$ cat config.mk
export PLATFORM = ihp-sg13g2
export DESIGN_NAME = irq_ctrl
export DESIGN_NICKNAME = d
export VERILOG_FILES = /design/src/rtl/irq_ctrl_pkg.sv /design/src/rtl/irq_edge_sync.sv /design/src/rtl/irq_ctrl.sv
export SDC_FILE = /design/constraint.sdc
export NUM_CORES = 1
export LEC_CHECK = 0
export BUFFER_PORTS_ARGS = -buffer_cell sg13g2_buf_2
export CAP_MARGIN = 10
export CORE_MARGIN = 30
export CORE_UTILIZATION = 30
export DETAILED_ROUTE_END_ITERATION = 8
export HOLD_SLACK_MARGIN = 0.05
export SLEW_MARGIN = 20
export SYNTH_ARGS = -nofsm -noshare
export SYNTH_HDL_FRONTEND = slang
export SYNTH_HIERARCHICAL = 1
export SYNTH_SLANG_ARGS = --single-unit
$ cat constraint.sdc
create_clock -name clk -period 1.1 [get_ports clk]
set_input_delay 0.33 -clock clk [delete_from_list [all_inputs] [get_ports clk]]
set_output_delay 0.33 -clock clk [all_outputs]
set_load 0.02 [all_outputs]
$ cat src/rtl/irq_ctrl_pkg.sv
// Shared definitions for the interrupt aggregator: register offsets, CTRL bits, FSM states.
package irq_ctrl_pkg;

   localparam logic [1:0] REG_STATUS = 2'd0;
   localparam logic [1:0] REG_MASK   = 2'd1;
   localparam logic [1:0] REG_TYPE   = 2'd2;
   localparam logic [1:0] REG_CTRL   = 2'd3;

   localparam int unsigned CTRL_EN  = 0;
   localparam int unsigned CTRL_INV = 1;

   typedef enum logic [1:0] {
      IDLE   = 2'd0,
      ASSERT = 2'd1,
      GAP    = 2'd2
   } irq_state_e;

   function automatic logic [7:0] valid_bits(input int unsigned n);
      logic [7:0] v;
      v = '0;
      for (int unsigned i = 0; i < 8; i++) begin
         if (i < n) v[i] = 1'b1;
      end
      return v;
   endfunction

endpackage

$ cat src/rtl/irq_edge_sync.sv
// Per-source 2-flop synchroniser with history flop; no reset so sources held high across reset give no edge.
module irq_edge_sync (
   input  logic clk_i,
   input  logic irq_i,
   output logic level_o,
   output logic rise_o
);

   logic meta_q;
   logic sync_q;
   logic hist_q;
   logic rise_q;

   // rise is registered alongside the history flop so level and rise stay cycle-aligned
   always_ff @(posedge clk_i) begin
      meta_q <= irq_i;
      sync_q <= meta_q;
      hist_q <= sync_q;
      rise_q <= sync_q & ~hist_q;
   end

   assign level_o = hist_q;
   assign rise_o  = rise_q;

endmodule

$ cat src/rtl/irq_ctrl.sv
// Interrupt aggregator: latches up to 8 sources, masks them and drives one line with a forced gap on acknowledge.
module irq_ctrl
   import irq_ctrl_pkg::*;
#(
   parameter logic [4:0]  BASE_ADDR  = 5'h1c,
   parameter int unsigned NUM_IRQS   = 8,
   parameter logic [7:0]  DFL_TYPE   = 8'hff,
   parameter int unsigned GAP_CYCLES = 4
) (
   input  logic                clk,
   input  logic                rst,
   input  logic [4:0]          csr_a,
   input  logic [7:0]          csr_di,
   input  logic                csr_we,
   output logic [7:0]          csr_do,
   input  logic [NUM_IRQS-1:0] irq_in,
   output logic                irq_out
);

   localparam logic [7:0] VALID    = valid_bits(NUM_IRQS);
   localparam logic [3:0] GAP_LOAD = 4'(GAP_CYCLES - 1);

   logic [7:0] lvl;
   logic [7:0] rise;

   for (genvar i = 0; i < 8; i++) begin : g_src
      if (i < NUM_IRQS) begin : g_used
         irq_edge_sync u_sync (
            .clk_i  (clk),
            .irq_i  (irq_in[i]),
            .level_o(lvl[i]),
            .rise_o (rise[i])
         );
      end else begin : g_unused
         assign lvl[i]  = 1'b0;
         assign rise[i] = 1'b0;
      end
   end

   logic [7:0] pending_q, pending_d;
   logic [7:0] mask_q, mask_d;
   logic [7:0] type_q, type_d;
   logic [1:0] ctrl_q, ctrl_d;

   irq_state_e state_q;
   logic [3:0] cnt_q;
   logic       irq_out_q;

   logic [4:0] offset;
   logic       hit;
   logic       wr_status, wr_mask, wr_type, wr_ctrl;
   logic       req, ack;

   assign offset    = csr_a - BASE_ADDR;
   assign hit       = (offset[4:2] == 3'b000);
   assign wr_status = csr_we & hit & (offset[1:0] == REG_STATUS);
   assign wr_mask   = csr_we & hit & (offset[1:0] == REG_MASK);
   assign wr_type   = csr_we & hit & (offset[1:0] == REG_TYPE);
   assign wr_ctrl   = csr_we & hit & (offset[1:0] == REG_CTRL);

   always_comb begin
      mask_d    = mask_q;
      type_d    = type_q;
      ctrl_d    = ctrl_q;
      pending_d = '0;
      if (wr_mask) mask_d = csr_di & VALID;
      if (wr_type) type_d = csr_di & VALID;
      if (wr_ctrl) ctrl_d = csr_di[1:0];
      for (int unsigned i = 0; i < 8; i++) begin
         if (type_q[i]) begin
            pending_d[i] = (pending_q[i] & ~(wr_status & csr_di[i])) | rise[i];
         end else if (wr_type && csr_di[i]) begin
            // level -> edge switch drops the stale level state; a coincident rise still sets
            pending_d[i] = rise[i];
         end else begin
            pending_d[i] = lvl[i];
         end
      end
      pending_d = pending_d & VALID;
   end

   always_ff @(posedge clk) begin
      if (rst) begin
         pending_q <= '0;
         mask_q    <= '0;
         type_q    <= DFL_TYPE & VALID;
         ctrl_q    <= '0;
      end else begin
         pending_q <= pending_d;
         mask_q    <= mask_d;
         type_q    <= type_d;
         ctrl_q    <= ctrl_d;
      end
   end

   assign req = ctrl_q[CTRL_EN] & (|(pending_q & mask_q));
   assign ack = (wr_status && (csr_di != 8'h00)) || wr_mask;

   always_ff @(posedge clk) begin
      if (rst) begin
         state_q   <= IDLE;
         cnt_q     <= '0;
         irq_out_q <= 1'b0;
      end else begin
         irq_out_q <= (state_q == ASSERT) ^ ctrl_q[CTRL_INV];
         case (state_q)
            IDLE: begin
               if (req) state_q <= ASSERT;
            end
            ASSERT: begin
               if (!req || ack) begin
                  state_q <= GAP;
                  cnt_q   <= GAP_LOAD;
               end
            end
            GAP: begin
               if (cnt_q == 4'd0) state_q <= IDLE;
               else cnt_q <= cnt_q - 4'd1;
            end
            default: state_q <= IDLE;
         endcase
      end
   end

   assign irq_out = irq_out_q;

   always_comb begin
      csr_do = '0;
      if (hit) begin
         case (offset[1:0])
            REG_STATUS: csr_do = pending_q;
            REG_MASK:   csr_do = mask_q;
            REG_TYPE:   csr_do = type_q;
            REG_CTRL:   csr_do = {6'b0, ctrl_q};
            default:    csr_do = '0;
         endcase
      end
   end

endmodule

Yosys cells after proc, flatten, opt, wreduce, memory -nomap -nowiden
Cells that the tools add are included.
W data, S select, Z words.
{"block": "totals", "reg_bits": 65}
{"block": "classes", "mux": 25, "eq_ne": 9, "bitwise_logic": 56, "n_reduce_logical": 21, "add_sub_neg": 2}
{"cell": "$pmux W8 S4", "n": 1}
{"cell": "$and A1 B1 Y1", "n": 30}
{"cell": "$mux W1", "n": 16}
{"cell": "$not A1 Y1", "n": 16}
{"cell": "$logic_and A1 B1 Y1", "n": 9}
{"cell": "$and A8 B8 Y8", "n": 1}
{"cell": "$mux W4", "n": 2}
{"cell": "$mux W8", "n": 1}
{"cell": "$or A1 B1 Y1", "n": 8}
{"cell": "$pmux W4 S2", "n": 1}
{"cell": "$reduce_bool A8 Y1", "n": 1}
{"cell": "$reduce_or A8 Y1", "n": 1}
{"cell": "$eq A2 B2 Y1 const B", "n": 3}
{"cell": "$mux W2", "n": 3}
{"cell": "$ne A2 B2 Y1 const B", "n": 3}
{"cell": "$pmux W2 S3", "n": 1}
{"cell": "$reduce_and A3 Y1", "n": 2}
{"cell": "$sub A5 B5 Y5 const B", "n": 1}
{"cell": "$eq A2 B1 Y1 const B", "n": 2}
{"cell": "$logic_not A2 Y1", "n": 2}
{"cell": "$logic_not A4 Y1", "n": 1}
{"cell": "$sub A4 B1 Y4 const B", "n": 1}
{"cell": "$logic_not A3 Y1", "n": 1}
{"cell": "$logic_or A1 B1 Y1", "n": 2}
{"cell": "4 further kinds", "n": 4}

Longest topological paths before layout
{"block": "depth", "word_depth": 9, "depth_mapped": 7}

By module
Netlist, hierarchy kept.
{"mod": "irq_ctrl", "n_inst": 1, "cells_each": 225, "area_each_um2": 3586.7}
{"mod": "irq_edge_sync", "n_inst": 8, "cells_each": 6, "area_each_um2": 215.9}

Least setup slack after synthesis
Ideal clock, no wire load.
{"block": "synth_path", "path_type": "input-to-reg", "startpoint": "input csr_a[0]", "endpoint": "register cnt_q[1]", "path_stages": 7, "setup_ps": 138, "arrival_ps": 1005, "path_slack_ps": -44, "required_ps": 962, "path_cell_list": "buf_16 > nor2b_2 > and2_1 > buf_8 > a21oi_2 > a21o_1 > a221oi_1"}
{"block": "synth_via", "elab_chain_len": 9, "word_cells_on_any_way": 12}
{"item": "start, declared", "line_no": "irq_ctrl.sv:12", "rtl": "input logic [4:0] csr_a,"}
{"item": "$sub A5 B5 Y5 (*)", "line_no": "irq_ctrl.sv:54", "rtl": "assign offset = csr_a - BASE_ADDR;"}
{"item": "$logic_not A3 Y1", "line_no": "irq_ctrl.sv:55", "rtl": "assign hit = (offset[4:2] == 3'b000);"}
{"item": "$and A1 B1 Y1", "line_no": "irq_ctrl.sv:56, irq_ctrl.sv:57"}
{"item": "$and A1 B1 Y1", "line_no": "irq_ctrl.sv:56", "rtl": "assign wr_status = csr_we & hit & (offset[1:0] == REG_STATUS);"}
{"item": "$logic_and A1 B1 Y1", "line_no": "irq_ctrl.sv:97", "rtl": "assign ack = (wr_status && (csr_di != 8'h00)) || wr_mask;"}
{"item": "$logic_or A1 B1 Y1 (*)", "line_no": "irq_ctrl.sv:97"}
{"item": "$logic_or A1 B1 Y1 (*)", "line_no": "irq_ctrl.sv:111", "rtl": "if (!req || ack) begin"}
{"item": "$ne A2 B1 Y1 (no line) (*)"}
{"item": "$reduce_and A3 Y1 (no line) (*)"}
{"item": "end signal, assigned", "line_no": "irq_ctrl.sv:118", "rtl": "else cnt_q <= cnt_q - 4'd1;"}
{"item": "end, declared", "line_no": "irq_ctrl.sv:46", "rtl": "logic [3:0] cnt_q;"}
Mark *: on every way between the ends. The rest lies on a longest branch, timed or not.
A chain may end at the register's enable or synchronous reset.

Worst setup path in the final report
{"block": "layout_path", "startpoint": "register type_q[4]", "endpoint": "output csr_do[4]"}
{"block": "layout_via", "elab_chain_len": 2}
{"item": "start, declared", "line_no": "irq_ctrl.sv:42", "rtl": "logic [7:0] type_q, type_d;"}
{"item": "start signal, assigned", "line_no": "irq_ctrl.sv:86", "rtl": "type_q <= DFL_TYPE & VALID;"}
{"item": "start signal, assigned", "line_no": "irq_ctrl.sv:91", "rtl": "type_q <= type_d;"}
{"item": "$pmux W8 S4", "line_no": "irq_ctrl.sv:130", "rtl": "case (offset[1:0])"}
{"item": "$mux W8", "line_no": "irq_ctrl.sv:129", "rtl": "if (hit) begin"}
{"item": "end, declared", "line_no": "irq_ctrl.sv:15", "rtl": "output logic [7:0] csr_do,"}
Every way passes these cells.

==> run summary <==
Site Rows -> 35
Largest stage delay, worst path -> 190 ps
Max Fclk -> 808.6 MHz
R2r endpoint -> cnt_q[1]
Final worst slack -> -136.7 ps
DRT Wirelength -> 9.878 mm
CP arrival -> 910 ps
CP max FO -> 2
Metal4 GRT Util -> 0%
Router iterations before antenna repair -> 4
Synth top area cells -> dfrbpq_1 (60%), a21oi_1 (6.5%), mux2_1 (4.8%)
Worst Path Required -> 770 ps
Max-cap viol count -> 0
Pins over their fanout limit -> 1
Reg clk slew, reported paths -> 30 ps
Launching point of the worst reg2reg path -> pending_q[4]
Top Usage Layer GRT -> Metal2
Tightest Pin Transition -> 196.6 ps
Final setup violation count -> 8
Failing checks -> fanout limit, setup timing
Antenna Nets Post-Route -> 0
Root Driver -> buf_4
Final HPWL from detailed placement -> 7.535 mm
Lkg Pwr -> 684.3 nW
Fin Setup TNS -> -939.0 ps
Post-synthesis instance area -> 5314 µm²
Worst-case reg-to-reg path depth -> 6
Final hold viol count -> 0
DR vias -> 2315
Synth Register Bits -> 65
End of the worst hold path -> g_src[0].g_used.u_sync/meta_q
Final nets -> 460
Area grow syn2layout -> 35.03%
R2R Setup Slk -> 40 ps
Crit Path Category -> reg2out
Crit-path slowest cell -> dfrbpq_2
Most frequent cells in the layout -> tiehi (65), dfrbpq_1 (45), buf_1 (41), a21oi_1 (38), buf_2 (34)
Pwr Density -> 751.6 nW/µm²
Slew Viols, Final -> 0
GRT Metal2 Usage -> 9.960%
WHS Path Cells -> 1
Total CTS buffers -> 17
Htree depth -> 4
Port Buffers -> 32
I/O Pins -> 33
Avg WL per Cell -> 22.00 µm
Commonest non-fill, non-tap cell in the layout -> tiehi
CP cell instances -> mux2_1, a22oi_1, nor2_2, buf_8
Hold WC Path Type -> in2reg
Grt ovf -> 0
CORE AREA -> 17530 µm²
Fin crit share -> 112.4%
DRC viols -> 0
Synth Flop Type -> dfrbpq_1
First-pass GRT wire length -> 15.61 mm
Die H -> 193.1 µm
RSZ-0062 raised after global routing -> yes
Top-area cell type share of the netlist area -> 59.92%
CTS Sinks -> 65
Worst-Skew Late Latency -> 340 ps
GPL Wtd Cong -> 0.4945
Tap Cells -> 0
Metal3 usage in global routing -> 5.839%
N_diodes -> 0
DIE AREA -> 37290 µm²
Largest net degree at the start of global routing -> 17
Die Width -> 193.1 µm
Longest Clk Path Bufs -> 2
Min Tclk post-route -> 1237 ps
Synth area leader -> dfrbpq_1
Ratio of cells with drive above 1 in the final layout -> 24.50%
Starting DRT DRC Count -> 87
Initial Utilization -> 30.32%
Register area share after synthesis -> 59.92%
Startpoint Class -> register
Yosys warns -> 11
Fin Clk Skew -> 3.876 ps
GRT Total Usage -> 3.837%
Status -> finished, violations left
Min-delay src -> irq_in[0]
CTS tree -> built
Slew headroom -> 92.16%
Syn avg cell area -> 19.47 µm²
Via/cell ratio -> 5.156
Synth unique cells -> 33
Number of global-route vias before repair -> 2421
CP Capture Type -> output pin
Final Util -> 40.94%
Peak VDD IR -> 10.85 mV
Initial antenna violation count -> 0
Mapped Cells -> 273
cell type report:
class / instances / area, µm²
clock buffers: 17 / 391.9
clock inverters: 15 / 81.65
fillers: 1109 / 10350
flip-flops and latches: 65 / 3221
multi-input cells: 184 / 1911
repair buffers: 98 / 1071
tie cells: 65 / 471.7
inverters: 5 / 29.03
synthesized netlist by cell type (2+ instances only):
library cell	number
dfrbpq_1	65
a21oi_1	38
nand2_1	30
nand3_1	20
nor2_1	18
mux2_1	14
nor2b_1	13
a22oi_1	11
nor2b_2	10
tiehi	9
buf_1	5
inv_1	5
and2_1	4
a21o_1	3
o21ai_1	3
and4_1	2
buf_8	2
mux4_1	2
nand2_2	2
nand2b_1	2
nor3_1	2
nor4_1	2
power breakdown:
part	internal, W	total (W)	switching (W)
registers	0.00323	0.00325	0.0000266
logic	0.000154	0.000287	0.000133
clock network	0.00114	0.00185	0.000716
layer usage:
metal / part of all wire [%] / wire [µm]
Metal2: 56 / 5551
Metal3: 42 / 4111
Metal4: 2.0 / 195
Metal5: 0.19 / 19
worst max-delay path by stage:
stage	startpoint	end	slack, ps	depth (start not counted)
2_1_floorplan	csr_a[0]	cnt_q[1]	-40	7
3_3_place_gp	csr_we	pending_q[0]	-140	8
3_5_place_dp	csr_we	pending_q[0]	-170	8
4_1_cts	type_q[4]	csr_do[4]	-150	4
5_1_grt	type_q[4]	csr_do[4]	-200	4
6_report	type_q[4]	csr_do[4]	-140	4
sequential cells by signal (all words and copies together), names as in the netlist:
| signal | count |
|---|---|
| g_src.g_used.u_sync/rise_o | 8 |
| mask_q | 8 |
| pending_q | 8 |
| g_src.g_used.u_sync/meta_q | 8 |
| g_src.g_used.u_sync/sync_q | 8 |
| ctrl_q | 2 |
| irq_out | 1 |
| cnt_q | 4 |
| type_q | 8 |
| g_src.g_used.u_sync/level_o | 8 |
| state_q | 2 |
cells by family (layout without fill, tap and decap cells):
kind of cell / count (synthesis) / count (layout) / share of synthesized area (%)
other: 9 / 65 / 1.229
and+or+nand+nor: 110 / 110 / 18.47
muxes: 16 / 16 / 6.214
DFF: 65 / 65 / 59.92
xor gates and xnor gates: 1 / 1 / 0.2732
buffers and inverters: 15 / 135 / 3.380
AOI/OAI and AO/OA: 57 / 57 / 10.51
through the flow:
step                total power (W)  instances  setup WS, ps  instance area (µm²)  hold WS, ps
floorplan                  0.003416        329        -43.51                 5757        183.6
global placement           0.003507        391        -140.0                 6287        184.0
detailed placement         0.003516        391        -169.9                 6287        184.2
CTS                        0.005412        438        -150.8                 7009        60.69
global route               0.005572        449        -195.4                 7176        57.08
finish                     0.005393        449        -136.7                 7176        82.84
what timing repair did:
| item | CTS | global route |
|---|---|---|
| hold buffers | 0 | 7 |
| hold endpoints to repair | 0 | 7 |
| endpoints found under the setup margin | 8 | 11 |
| pin swaps | 8 | 15 |
| setup buffers | 15 | 4 |
| gates resized for setup | 28 | 6 |
worst max-delay path, delay by kind of cell, from the launching register on:
family,cells,cell delay [ps]
AOI/OAI and AO/OA,1,110
buffers and inverters,1,80
DFF,1,190
muxes,1,120
and+or+nand+nor,1,60
Note: power is estimated with default switching activity, not from simulation.
